===== config.mk =====
export PLATFORM = ihp-sg13g2
export DESIGN_NAME = key_repeat
export DESIGN_NICKNAME = d
export VERILOG_FILES = /design/src/rtl/tetris_pkg.sv /design/src/rtl/frame_tick_sync.sv /design/src/rtl/key_repeat.sv
export SDC_FILE = /design/constraint.sdc
export NUM_CORES = 1
export LEC_CHECK = 0
export BUFFER_PORTS_ARGS = -buffer_cell sg13g2_buf_2
export CAP_MARGIN = 10
export CORE_ASPECT_RATIO = 1.4
export CORE_UTILIZATION = 30
export DETAILED_ROUTE_END_ITERATION = 8
export GPL_ROUTABILITY_DRIVEN = 0
export PLACE_DENSITY = 0.51
export SYNTH_ARGS = -nofsm -noshare
export SYNTH_HDL_FRONTEND = slang
export SYNTH_SLANG_ARGS = --single-unit

===== constraint.sdc =====
create_clock -name clk -period 2.2 [get_ports clk]
set_input_delay 0.44 -clock clk [delete_from_list [all_inputs] [get_ports clk]]
set_output_delay 0.44 -clock clk [all_outputs]
set_load 0.02 [all_outputs]

===== src/rtl/tetris_pkg.sv =====
// tetris_pkg: keycodes, action encoding and key-repeat FSM states shared by the input path
package tetris_pkg;
    localparam logic [7:0] KEY_NONE  = 8'h00;
    localparam logic [7:0] KEY_A     = 8'h04;
    localparam logic [7:0] KEY_D     = 8'h07;
    localparam logic [7:0] KEY_W     = 8'h1A;
    localparam logic [7:0] KEY_S     = 8'h16;
    localparam logic [7:0] KEY_SPACE = 8'h2C;

    typedef enum logic [2:0] {
        ACT_NONE   = 3'd0,
        ACT_LEFT   = 3'd1,
        ACT_RIGHT  = 3'd2,
        ACT_ROTATE = 3'd3,
        ACT_SOFT   = 3'd4,
        ACT_HARD   = 3'd5
    } action_t;

    typedef enum logic [1:0] {IDLE, DAS, REPEAT, LOCKED} state_t;

    function automatic action_t map_key(input logic [7:0] kc);
        return kc == KEY_A     ? ACT_LEFT   :
               kc == KEY_D     ? ACT_RIGHT  :
               kc == KEY_W     ? ACT_ROTATE :
               kc == KEY_S     ? ACT_SOFT   :
               kc == KEY_SPACE ? ACT_HARD   : ACT_NONE;
    endfunction
endpackage


===== src/rtl/frame_tick_sync.sv =====
// frame_tick_sync: two-flop synchroniser for the vsync strobe plus rising-edge pulse
module frame_tick_sync (
    input  logic clk,
    input  logic reset,
    input  logic frame_clk,
    output logic frame_tick
);
    logic [2:0] sync_q;

    always_ff @(posedge clk or posedge reset) begin
        if (reset) sync_q <= '0;
        else       sync_q <= {sync_q[1:0], frame_clk};
    end

    assign frame_tick = sync_q[1] & ~sync_q[2];
endmodule


===== src/rtl/key_repeat.sv =====
// key_repeat: maps HID keycodes to game actions with DAS/ARR auto-repeat timed in frames
module key_repeat
    import tetris_pkg::*;
#(
    parameter int DAS_FRAMES  = 10,
    parameter int ARR_FRAMES  = 3,
    parameter int DROP_FRAMES = 2
) (
    input  logic       clk,
    input  logic       reset,
    input  logic       frame_clk,
    input  logic [7:0] keycode,
    output logic       move_left,
    output logic       move_right,
    output logic       rotate,
    output logic       soft_drop,
    output logic       hard_drop,
    output logic [2:0] active_key
);
    localparam logic [5:0] DAS_CNT  = 6'(DAS_FRAMES);
    localparam logic [5:0] ARR_CNT  = 6'(ARR_FRAMES);
    localparam logic [5:0] DROP_CNT = 6'(DROP_FRAMES);

    logic [7:0] kc_q, kc_prev;
    logic [5:0] cnt_q, cnt_d;
    state_t     state_q, state_d;
    action_t    act_q, act_d, pulse_q, pulse_d, new_act;
    logic       frame_tick, changed, lateral;

    frame_tick_sync u_sync (
        .clk        (clk),
        .reset      (reset),
        .frame_clk  (frame_clk),
        .frame_tick (frame_tick)
    );

    always_ff @(posedge clk or posedge reset) begin
        if (reset) begin
            kc_q    <= KEY_NONE;
            kc_prev <= KEY_NONE;
            state_q <= IDLE;
            cnt_q   <= '0;
            act_q   <= ACT_NONE;
            pulse_q <= ACT_NONE;
        end else begin
            kc_q    <= keycode;
            kc_prev <= kc_q;
            state_q <= state_d;
            cnt_q   <= cnt_d;
            act_q   <= act_d;
            pulse_q <= pulse_d;
        end
    end

    assign new_act = map_key(kc_q);
    assign changed = kc_q != kc_prev;
    assign lateral = new_act == ACT_LEFT || new_act == ACT_RIGHT;

    // A key change takes priority over a coincident frame tick, which is dropped
    always_comb begin
        state_d = state_q;
        cnt_d   = cnt_q;
        act_d   = act_q;
        pulse_d = ACT_NONE;
        if (new_act == ACT_NONE) begin
            state_d = IDLE;
            cnt_d   = '0;
            act_d   = ACT_NONE;
        end else if (changed) begin
            pulse_d = new_act;
            act_d   = new_act;
            state_d = lateral ? DAS : new_act == ACT_SOFT ? REPEAT : LOCKED;
            cnt_d   = lateral ? DAS_CNT : new_act == ACT_SOFT ? DROP_CNT : 6'd0;
        end else if (frame_tick && (state_q == DAS || state_q == REPEAT)) begin
            if (cnt_q == 6'd1) begin
                pulse_d = act_q;
                state_d = REPEAT;
                cnt_d   = act_q == ACT_SOFT ? DROP_CNT : ARR_CNT;
            end else if (cnt_q > 6'd1) begin
                cnt_d = cnt_q - 6'd1;
            end
        end
    end

    assign move_left  = pulse_q == ACT_LEFT;
    assign move_right = pulse_q == ACT_RIGHT;
    assign rotate     = pulse_q == ACT_ROTATE;
    assign soft_drop  = pulse_q == ACT_SOFT;
    assign hard_drop  = pulse_q == ACT_HARD;
    assign active_key = act_q;
endmodule


Word-level counts from Yosys, hierarchy flattened
Index checks and enable logic that the tools add are counted.

operators by class
  $add $sub $neg = 1
  multipliers = 0
  div/mod/pow operators = 0
  equal/unequal tests = 18
  reduce and logical (&&, ||, !) cells = 10
  bitwise operators = 2
  $lt $le $gt $ge = 1
  shifts and indexed selects = 0
  muxes and demuxes = 25

operator list
  operator                                                                number
  3-bit 2-to-1 mux                                                        11
  6-bit 2-to-1 mux                                                        5
  8-bit by 3-bit equality test with 1-bit output (second input constant)  2
  8-bit by 5-bit equality test with 1-bit output (second input constant)  2
  3-bit equality test (second input constant)                             4
  2-bit 2-to-1 mux                                                        6
  3-bit by 2-bit equality test with 1-bit output (second input constant)  3
  8-bit by 6-bit equality test with 1-bit output (second input constant)  1
  8-bit inequality test                                                   1
  3-bit by 1-bit equality test with 1-bit output (second input constant)  2
  6-bit by 1-bit equality test with 1-bit output (second input constant)  1
  6-bit by 1-bit > comparator with 1-bit output (second input constant)   1
  3-bit nonzero test                                                      2
  6-bit by 1-bit subtractor with 6-bit output (second input constant)     1
  4-bit 2-to-1 mux                                                        1
  2-bit AND reduction                                                     2
  4-bit nonzero test                                                      1
  3-bit logical NOT                                                       1
  2-bit by 1-bit equality test with 1-bit output (second input constant)  1
  2-bit equality test (second input constant)                             1
  1-bit logical OR                                                        2
  1-bit 2-to-1 mux                                                        2
  2-bit nonzero test                                                      1
  1-bit AND                                                               1
  other kinds (2)                                                         2

storage, ports and cells
  memories = 0
  flip-flop bits (word level) = 33
  bits in latches = 0
  output and inout port bits = 8
  logic and storage cells = 64
  memory bits (read-only) = 0
  bits of input ports = 11
  memory bits (writable) = 0

Logic depth before layout (Yosys ltp)
Gate-level depths: netlist of run 1.

  depth after elaboration = 11
  mapped depth = 6

By module
A second synthesis of run 1 with hierarchy kept.

unflattened totals
  cell total of the unflattened synthesis = 148
  area total of the unflattened synthesis = 2743.4 um^2

by module, submodules not included
  module           cells an instance  area an instance (um^2)  instances  sequential area each (um^2)
  key_repeat       143                2578.3                   1          1469.7
  frame_tick_sync  5                  165.1                    1          147.0

Worst setup path before layout of run 1
OpenSTA, ideal clock, no wires.

  kind = register -> register
  start = register kc_q[2]
  end = register act_q[1], in the netlist active_key[1]
  stages on the path, launching flop included = 7
  setup time = 0.126 ns
  data required time = 2.074 ns
  path slack = 1.169 ns
  data arrival time = 0.904 ns
  path through = dfrbpq_1 -> nor2b_2 -> nand3_1 -> a21o_1 -> a21o_1 -> buf_4 -> o21ai_1

between the ends
  cells in the longest elaborated chain, start to end = 8

RTL lines
  item                                                           RTL line          source
  start: declaration                                             key_repeat.sv:24  logic [7:0] kc_q, kc_prev;
  start signal: assignment                                       key_repeat.sv:46  kc_q <= keycode;
  8-bit by 6-bit equality test with 1-bit output                 tetris_pkg.sv:26  kc == KEY_SPACE ? ACT_HARD : ACT_NONE;
  3-bit 2-to-1 mux                                               tetris_pkg.sv:26
  3-bit 2-to-1 mux                                               tetris_pkg.sv:25  kc == KEY_S ? ACT_SOFT :
  3-bit 2-to-1 mux                                               tetris_pkg.sv:24  kc == KEY_W ? ACT_ROTATE :
  3-bit 2-to-1 mux                                               tetris_pkg.sv:23  kc == KEY_D ? ACT_RIGHT :
  3-bit 2-to-1 mux                                               tetris_pkg.sv:22  return kc == KEY_A ? ACT_LEFT :
  3-bit logical NOT                                              key_repeat.sv:65  if (new_act == ACT_NONE) begin
  3-bit 2-to-1 mux / 2-bit nonzero test (equally long branches)  n/a
  end signal: assignment                                         key_repeat.sv:50  act_q <= act_d;
  end: declaration                                               key_repeat.sv:27  action_t act_q, act_d, pulse_q, pulse_d, new_act;

Several ways; a longest one is shown, not always the timed one. The select of a mux whose other input is x is not followed.
A chain may end at the register's enable or synchronous reset.

Worst setup path after layout of run 1
  start = register kc_q[3]
  end = register act_q[2], in the netlist active_key[2]

between the ends
  cells in the longest elaborated chain, start to end = 8

RTL lines
  item                                                           RTL line
  8-bit by 6-bit equality test with 1-bit output                 tetris_pkg.sv:26
  3-bit 2-to-1 mux                                               tetris_pkg.sv:26
  3-bit 2-to-1 mux                                               tetris_pkg.sv:25
  3-bit 2-to-1 mux                                               tetris_pkg.sv:24
  3-bit 2-to-1 mux                                               tetris_pkg.sv:23
  3-bit 2-to-1 mux                                               tetris_pkg.sv:22
  3-bit logical NOT / 3-bit 2-to-1 mux (equally long branches)   key_repeat.sv:65, key_repeat.sv:69
  3-bit 2-to-1 mux / 2-bit nonzero test (equally long branches)  n/a

Several ways; a longest one is shown, not always the timed one. The select of a mux whose other input is x is not followed.

==> results of run 1 <==
flip-flops by register name (all words and copies together) (netlist names):
name and flops:
kc_prev 8, kc_q 8, cnt_q 6, active_key 3
pulse_q 3, u_sync.sync_q 3, state_q 2
placed cells by master, fill, tap and decap left out, types with 3 or more instances in the layout:
cell,instances
buf_2,18
buf_4,9
nand2b_1,3
and2_1,4
inv_1,16
nand2_1,8
nor2b_2,3
nor4_2,3
or2_1,4
buf_1,5
nor2_1,10
o21ai_1,12
or3_1,3
dfrbpq_1,33
nand3b_1,3
xor2_1,9
nor3_1,9
a21oi_1,9
nand3_1,6
through the flow:
step | util | worst slack, ps | instances | cell area, µm² | hold WS [ps]
floorplan | - | 980 | 142 | 2700 | 184
global placement | 0.330 | 978 | 163 | 2880 | 187
detailed placement | 0.330 | 943 | 163 | 2880 | 191
CTS | 0.349 | 932 | 179 | 3050 | 201
global route | 0.349 | 795 | 179 | 3050 | 204
finish | 0.349 | 954 | 179 | 3050 | 199
layout make-up:
type	count	share of cell area
flip-flops and latches	33	0.530
inverters	9	0.0161
repair buffers	23	0.0654
clock buffers	9	0.0428
clock inverters	7	0.0125
multi-input cells	98	0.333
report_power, final:
group          switching, µW  internal, µW
logic                   20.2          17.4
clock network            139           159
registers               8.37           817
kinds of logic after synthesis:
family / count (synthesis)
AO/OA/AOI/OAI: 25
XOR/XNOR: 9
buffers and inverters: 11
flip-flops: 33
multiplexers: 1
AND/OR/NAND/NOR: 63
routing by layer:
layer | share of wire | vias to the layer above
Metal2 | 0.59 | 475
Metal4 | 0.025 | 0
Metal1 | - | 583
Metal5 | 0 | -
Metal3 | 0.39 | 11
cell usage after synthesis (2+ instances only):
| cell type | count | share of area |
|---|---|---|
| nand2_1 | 8 | 0.021 |
| or2_1 | 4 | 0.013 |
| nor4_2 | 3 | 0.024 |
| xor2_1 | 9 | 0.048 |
| nor2_1 | 10 | 0.027 |
| nor2b_1 | 2 | 0.0067 |
| a21o_1 | 2 | 0.0094 |
| and2_1 | 4 | 0.013 |
| nand3_1 | 6 | 0.020 |
| nand3b_1 | 3 | 0.014 |
| or3_1 | 3 | 0.014 |
| nand2b_1 | 3 | 0.010 |
| nor3_1 | 9 | 0.030 |
| inv_1 | 9 | 0.018 |
| a21oi_1 | 9 | 0.030 |
| o21ai_1 | 12 | 0.040 |
| nor2b_2 | 3 | 0.014 |
| dfrbpq_1 | 33 | 0.60 |
worst paths after layout:
kind	startpoint	end	cells after the start
max reg2reg	kc_q[3]	active_key[2]	6
min in group asynchronous	reset	u_sync.sync_q[0]	2
min	u_sync.sync_q[0]	u_sync.sync_q[1]	0
max in group asynchronous	reset	active_key[2]	4
max	kc_q[3]	active_key[2]	6
min reg2reg	u_sync.sync_q[0]	u_sync.sync_q[1]	0
worst max-delay path, stage by stage, from the launching register on:
cell and delay, ps:
dfrbpq_1 170, buf_1 130, xor2_1 130, nor4_2 180, nand2_2 140, a21o_1 230, o21ai_1 110
==> impl_metrics.py, run 1 <==
metrics = {
    "outcome": {
        "status": "finished, final reports clean",
    },
    "detailed_routing": {
        "via_per_inst": 5.97,
        "drc_errors": 0,
        "ant_nets": 0,
        "wl_metal2_um": 2380,
        "wl_um": 4050,
        "post_drt_wl_per_cell_um": 22.6,
        "firstDrtPassIters": 4,
        "route.metal3.wl_um": 1570,
        "wl_metal4_um": 100,
        "vias": 1069,
        "first_iter_violations": 90,
    },
    "yosys": {
        "synth_nets": 153,
        "synth.mux.area_fraction": 0.00671,
        "synth_comb_area_leader": "simple AND/OR/NAND/NOR gates",
        "syn_area_mm2": 0.00270,
        "synth_compound_area_frac": 0.0892,
        "synth_area_per_cell_um2": 19.0,
        "synth_seq_area_share": 0.598,
        "ys_warn_count": 1,
        "synthSimpleGateAreaFrac": 0.232,
        "synth_cells": 142,
        "synthDistinctLibCells": 28,
        "ys.flop_type": "dfrbpq_1",
        "synth_xor_area_frac": 0.0483,
        "synth-seq-cells": 33,
    },
    "pwr": {
        "p_per_area_mw_per_mm2": 381,
        "power_uw": 1160,
        "leakage_uw": 0.363,
        "max-vdd-ir-drop_uv": 2290,
    },
    "cells_and_area": {
        "fill_cells": 584,
        "area_growth_pct": 12.8,
        "drive_gt1_frac": 0.196,
        "nets": 185,
        "multi_input_comb_area_mm2": 0.00102,
        "n_antenna_cell": 0,
        "seq_area_mm2": 0.00162,
    },
    "clocking": {
        "cts-buffers-inserted": 9,
        "cts_hold_buf": 0,
        "cts.sinks": 33,
        "max-clock-path-buffers": 2,
        "post_cts_resized": 0,
        "cts_max_level": 3,
        "tritoncts": "built",
        "ctsRootBufferMaster": "buf_4",
        "clk_pin_slew_ps": 40,
        "postCtsSetupRepairBufs": 0,
        "clk_latency_ps": 220,
    },
    "global_routing": {
        "grtUsagemetal4": 0,
        "grt_remaining_overflow": 0,
        "grt_pass1_wl_um": 6670,
        "grt_max_degree": 9,
        "metal3_usage": 0.0519,
        "antenna_found_initial": 0,
        "top_usage_layer": "Metal2",
        "grt_use_metal2": 0.106,
        "grt_pass1_vias": 1095,
        "track_usage": 0.0375,
    },
    "setup_path": {
        "cp-end-kind": "register",
        "cp_max_fo": 8,
        "critPathRequiredTime_ps": 2290,
        "cp-start-kind": "register",
        "crit_arrival_ps": 1330,
        "path_class": "register to register",
        "r2r_setup_slack_ps": 950,
    },
    "placement": {
        "port_buffers": 18,
        "dp_hpwl_um": 3260,
    },
    "floorplan": {
        "tap_cells": 0,
        "row_count": 29,
        "ios": 19,
        "dieArea_mm2": 0.0170,
        "core_area_mm2": 0.00873,
        "fp.dieW_um": 115,
        "die_y_um": 147,
        "start_util": 0.310,
    },
    "timing": {
        "tightestPinTransition_ps": 243,
        "drv_fanout": 0,
        "skew_ps": 3.72,
        "max_slew_margin": 0.903,
        "min_period_ps": 1250,
        "fmax_ghz": 0.803,
        "finalSetupTns_ps": 0,
        "rsz0062_at_grt": "no",
        "period_share": 0.566,
        "slew_viol_final": 0,
        "hold_viol": 0,
        "final-setup-viol-count": 0,
    },
    "worst_hold_path": {
        "min_path_type": "register to register",
    },
    "run": {
        "max-cap-violations": 0,
    },
}
No activity file was read; power rests on OpenSTA's default activity.
==> run 2, diff against run 1 <==
==> constraint.sdc (replaced) <==
create_clock -name clk -period 1.3 [get_ports clk]
set_input_delay 0.26 -clock clk [delete_from_list [all_inputs] [get_ports clk]]
set_output_delay 0.26 -clock clk [all_outputs]
set_load 0.02 [all_outputs]
==> run 2 against run 1 <==
Critical path type unchanged; die area stayed put; hold slack worse by 78 ps; highest routed layer unchanged; worst setup slack worse by 830 ps; sequential share of layout area is 0.72 points lower; register-to-register slack worse by 830 ps; via count is 1.7% lower; clock skew is 0.78 ps lower; global-route usage is 0.096 points higher; non-clock buffer count is 3 higher; wire length is 1.7% higher; core utilization is 0.48 points higher.
==> impl_metrics.py, run 2 (synthesis results as in run 1) <==
metrics = {
    "setup_path": {
        "cp-start-kind": "register",
        "cp-end-kind": "register",
        "crit_family": "compound AO/OA/AOI/OAI gates",
        "critPathRequiredTime_ps": 1390,
        "crit_buf_inv": 0,
        "cpMaxStageDelayCell": "dfrbpq_1",
        "cp_max_fo": 7,
        "crit_chain": "nor2b_2, nand3_1, a21o_1, a21o_2, o21ai_1",
        "crit_arrival_ps": 1270,
        "slowest_delay_ps": 250,
        "path_class": "register to register",
    },
    "detailed_routing": {
        "firstDrtPassIters": 4,
        "drc_errors": 0,
        "first_iter_violations": 51,
        "via_per_inst": 5.77,
        "ant_nets": 0,
        "post_drt_wl_per_cell_um": 22.7,
        "vias": 1051,
        "wl_um": 4120,
    },
    "outcome": {
        "status": "finished, final reports clean",
    },
    "pwr": {
        "p_per_area_mw_per_mm2": 637,
        "max-vdd-ir-drop_uv": 3590,
        "leakage_uw": 0.361,
    },
    "clocking": {
        "cts-buffers-inserted": 9,
        "postCtsSetupRepairBufs": 0,
        "clk_latency_ps": 220,
        "ctsRootBufferMaster": "buf_4",
        "tritoncts": "built",
        "max-clock-path-buffers": 2,
        "cts.sinks": 33,
        "cts_max_level": 3,
        "clk_pin_slew_ps": 40,
    },
    "timing": {
        "slew_viol_final": 0,
        "whs_ps": 121,
        "rsz0062_at_grt": "no",
        "finalSetupTns_ps": 0,
        "fmax_ghz": 0.853,
        "final-setup-viol-count": 0,
        "min_period_ps": 1170,
        "drv_fanout": 0,
        "max_slew_margin": 0.902,
        "period_share": 0.902,
        "layout_setup_ws_ps": 128,
        "hold_viol": 0,
        "tightestPinTransition_ps": 245,
        "skew_ps": 2.94,
    },
    "cells_and_area": {
        "final_cell_mix": "dfrbpq_1, buf_2, inv_1",
        "layout_commonest_cell": "dfrbpq_1",
        "area_growth_pct": 14.4,
        "largest_registers": "kc_prev: 8 flops, kc_q: 8 flops, cnt_q: 6 flops",
        "drive_gt1_frac": 0.209,
        "n_antenna_cell": 0,
        "nets": 188,
    },
    "floorplan": {
        "ios": 19,
        "core_area_mm2": 0.00873,
        "dieArea_mm2": 0.0170,
        "row_count": 29,
        "tap_cells": 0,
        "die_y_um": 147,
        "fp.dieW_um": 115,
        "start_util": 0.310,
    },
    "placement": {
        "port_buffers": 18,
        "dp_hpwl_um": 3260,
        "dp_slack_ps": 101,
    },
    "global_routing": {
        "grt_pass1_vias": 1127,
        "antenna_found_initial": 0,
        "grt_remaining_overflow": 0,
        "grt_pass1_wl_um": 6850,
        "track_usage": 0.0385,
        "grt_max_degree": 9,
    },
    "run": {
        "max-cap-violations": 0,
    },
    "worst_hold_path": {
        "min_path_type": "input pin to register",
    },
}
## run 2: cell count changes in the layout (fill, tap and decap cells not counted), sizes merged
cell / delta
buf: +3
## run 2: what timing repair did
item / 4_1_cts / 5_1_grt
hold endpoints to repair: 0 / 0
resized for setup: 0 / 1
hold buffers: 0 / 0
endpoints found under the setup margin: 0 / 1
## run 2: layer usage
metal / track usage / wire, µm / share of wire
Metal5: 0 / 0 / 0
Metal4: 0 / 52 / 0.013
Metal3: 0.0465 / 1490 / 0.36
Metal2: 0.118 / 2580 / 0.63
## run 2: report_power, final
part           total [µW]  switching, µW  internal (µW)
clock                 504            235            269
combinational        66.6           34.0           32.6
sequential           1400           15.8           1380
## run 2: path summary, 6_finish.rpt
path	from	cells after the start	slack, ps	to
max in group asynchronous	reset	4	610	cnt_q[3]
worst min register to register	u_sync.sync_q[0]	0	200	u_sync.sync_q[1]
worst max register to register	kc_q[2]	5	130	active_key[0]
min in group asynchronous	reset	2	380	kc_q[0]
worst max-delay path	kc_q[2]	5	130	active_key[0]
worst min-delay path	keycode[0]	1	120	kc_q[0]
## run 2: layout make-up
class	instances	area, µm²
repair buffers	26	240
inverters	9	49.0
clock buffers	9	131
flip-flops and latches	33	1620
clock inverters	7	38.1
fillers	582	5640
multi-input cells	98	1020
## run 2: per-stage QoR
step                      total power (µW)  utilization  instances  instance area (µm²)
after floorplan                       1450            -        142                 2700
after global placement                1480        0.334        166                 2920
after detailed placement              1480        0.334        166                 2920
after CTS                             1990        0.354        182                 3090
after global routing                  2040        0.354        182                 3090
final                                 1970        0.354        182                 3090
==> run 3, diff against run 2 <==
--- a/config.mk
+++ b/config.mk
@@ -7,11 +7,13 @@
 export LEC_CHECK = 0
 export BUFFER_PORTS_ARGS = -buffer_cell sg13g2_buf_2
 export CAP_MARGIN = 10
+export CELL_PAD_IN_SITES_DETAIL_PLACEMENT = 0
+export CELL_PAD_IN_SITES_GLOBAL_PLACEMENT = 2
 export CORE_ASPECT_RATIO = 1.4
 export CORE_UTILIZATION = 30
 export DETAILED_ROUTE_END_ITERATION = 8
 export GPL_ROUTABILITY_DRIVEN = 0
-export PLACE_DENSITY = 0.51
+export PLACE_DENSITY = 0.67
 export SYNTH_ARGS = -nofsm -noshare
 export SYNTH_HDL_FRONTEND = slang
 export SYNTH_SLANG_ARGS = --single-unit
==> run 3 against run 2 <==
Power grew 1.1%; clock-buffer cell count unchanged; register-to-register slack about the same; wire length increased by 9.0%; first-iteration DRC count is 9.8% lower; sequential power hardly changed; combinational power rose by 2%; clock power is 4.6% higher; via count increased by 5.3%.
==> impl_metrics.py, run 3 (synthesis results as in run 1) <==
metrics = {
    "detailed_routing": {
        "vias": 1107,
        "firstDrtPassIters": 4,
        "wl_um": 4500,
        "via_per_inst": 6.12,
        "drc_errors": 0,
        "post_drt_wl_per_cell_um": 24.8,
        "ant_nets": 0,
        "first_iter_violations": 46,
    },
    "timing": {
        "fmax_ghz": 0.848,
        "rsz0062_at_grt": "no",
        "tightestPinTransition_ps": 247,
        "min_period_ps": 1180,
        "finalSetupTns_ps": 0,
        "period_share": 0.908,
        "final-setup-viol-count": 0,
        "max_slew_margin": 0.901,
        "drv_fanout": 0,
        "slew_viol_final": 0,
        "whs_ps": 115,
        "hold_viol": 0,
        "skew_ps": 6.41,
        "layout_setup_ws_ps": 120,
    },
    "setup_path": {
        "critPathRequiredTime_ps": 1400,
        "crit_arrival_ps": 1280,
        "path_class": "register to register",
        "cp_max_fo": 7,
        "cp-end-kind": "register",
        "cp-start-kind": "register",
    },
    "pwr": {
        "p_comb_frac": 0.034,
        "p_int_uw": 1680,
        "net-switching-power_uw": 308,
        "max-vdd-ir-drop_uv": 2980,
        "sw_frac_of_total": 0.154,
        "p_per_area_mw_per_mm2": 644,
        "leakage_uw": 0.363,
        "p_clk_frac": 0.264,
        "seqPwrFrac": 0.702,
    },
    "floorplan": {
        "row_count": 29,
        "start_util": 0.310,
        "ios": 19,
        "fp.dieW_um": 115,
        "tap_cells": 0,
        "dieArea_mm2": 0.0170,
        "die_y_um": 147,
        "core_area_mm2": 0.00873,
    },
    "clocking": {
        "postCtsSetupRepairBufs": 0,
        "cts-buffers-inserted": 9,
        "cts.sinks": 33,
        "clk_latency_ps": 230,
        "post_cts_resized": 0,
        "ctsRootBufferMaster": "buf_4",
        "cts_hold_buf": 0,
        "tritoncts": "built",
        "clk_pin_slew_ps": 40,
        "cts_max_level": 3,
        "max-clock-path-buffers": 2,
    },
    "placement": {
        "dp_slack_ps": 93.3,
        "dp_hpwl_um": 3410,
        "port_buffers": 18,
    },
    "cells_and_area": {
        "area_growth_pct": 14.4,
        "drive_gt1_frac": 0.215,
        "n_antenna_cell": 0,
        "largest_registers": "kc_prev: 8 flops, kc_q: 8 flops, cnt_q: 6 flops",
        "final_cell_mix": "dfrbpq_1, buf_2, inv_1",
        "fill_cells": 573,
        "layout_commonest_cell": "dfrbpq_1",
        "nets": 187,
    },
    "global_routing": {
        "antenna_found_initial": 0,
        "grt_remaining_overflow": 0,
        "grt_max_degree": 9,
        "grt_pass1_vias": 1174,
        "grt_pass1_wl_um": 7330,
        "track_usage": 0.0413,
    },
    "outcome": {
        "status": "finished, final reports clean",
    },
    "worst_hold_path": {
        "min_path_type": "input pin to register",
    },
    "run": {
        "max-cap-violations": 0,
    },
}
-- run 3: changes by cell type in the layout (fill, tap and decap cells not counted), sizes merged --
cell,before,now
buf,35,34
-- run 3: final timing paths --
kind,slack [ps],cells past startpoint,endpoint,start
hold / removal,120,1,kc_q[4],keycode[4]
setup / recovery,120,5,active_key[0],kc_q[2]
min in group asynchronous,440,2,cnt_q[3],reset
max in group asynchronous,590,3,kc_prev[3],reset
hold reg to reg,200,0,u_sync.sync_q[1],u_sync.sync_q[0]
setup reg to reg,120,5,active_key[0],kc_q[2]
-- run 3: metal layers --
metal   share of wire  vias to the layer above  track usage  wire [µm]
Metal1              -                      588            -          -
Metal2           0.58                      499        0.119       2620
Metal3           0.39                       20       0.0558       1760
Metal4          0.024                        0            0        107
Metal5              0                        -            0          0
-- run 3: final cells by class --
class,count,area (µm²),area share
clock buffer,9,131,0.0423
sequential,33,1620,0.523
inverter,9,49.0,0.0158
timing repair buffer,25,240,0.0775
clock inverter,7,38.1,0.0123
multi-input combinational,98,1020,0.329
-- run 3: critical path, stage by stage, from the launching register on --
cell and delay [ps]:
dfrbpq_1 250, nor2b_2 160, nand3_1 130, a21o_1 190
a21o_2 220, o21ai_1 110
-- run 3: metrics by stage --
step / total power [µW] / utilization / std cells / area, µm²
floorplan: 1450 / - / 142 / 2700
global placement: 1480 / 0.334 / 165 / 2920
detailed placement: 1480 / 0.334 / 165 / 2920
CTS: 2010 / 0.354 / 181 / 3090
global route: 2070 / 0.354 / 181 / 3090
finish: 1990 / 0.354 / 181 / 3090
-- run 3: power groups by stage --
| stage | logic, µW | registers [µW] | clock network (µW) |
|---|---|---|---|
| floorplan | 42.2 | 1410 | 0 |
| global placement | 67.8 | 1410 | 0 |
| detailed placement | 68.8 | 1410 | 0 |
| CTS | 69.1 | 1400 | 544 |
| global route | 75.4 | 1400 | 594 |
| finish | 67.9 | 1400 | 527 |
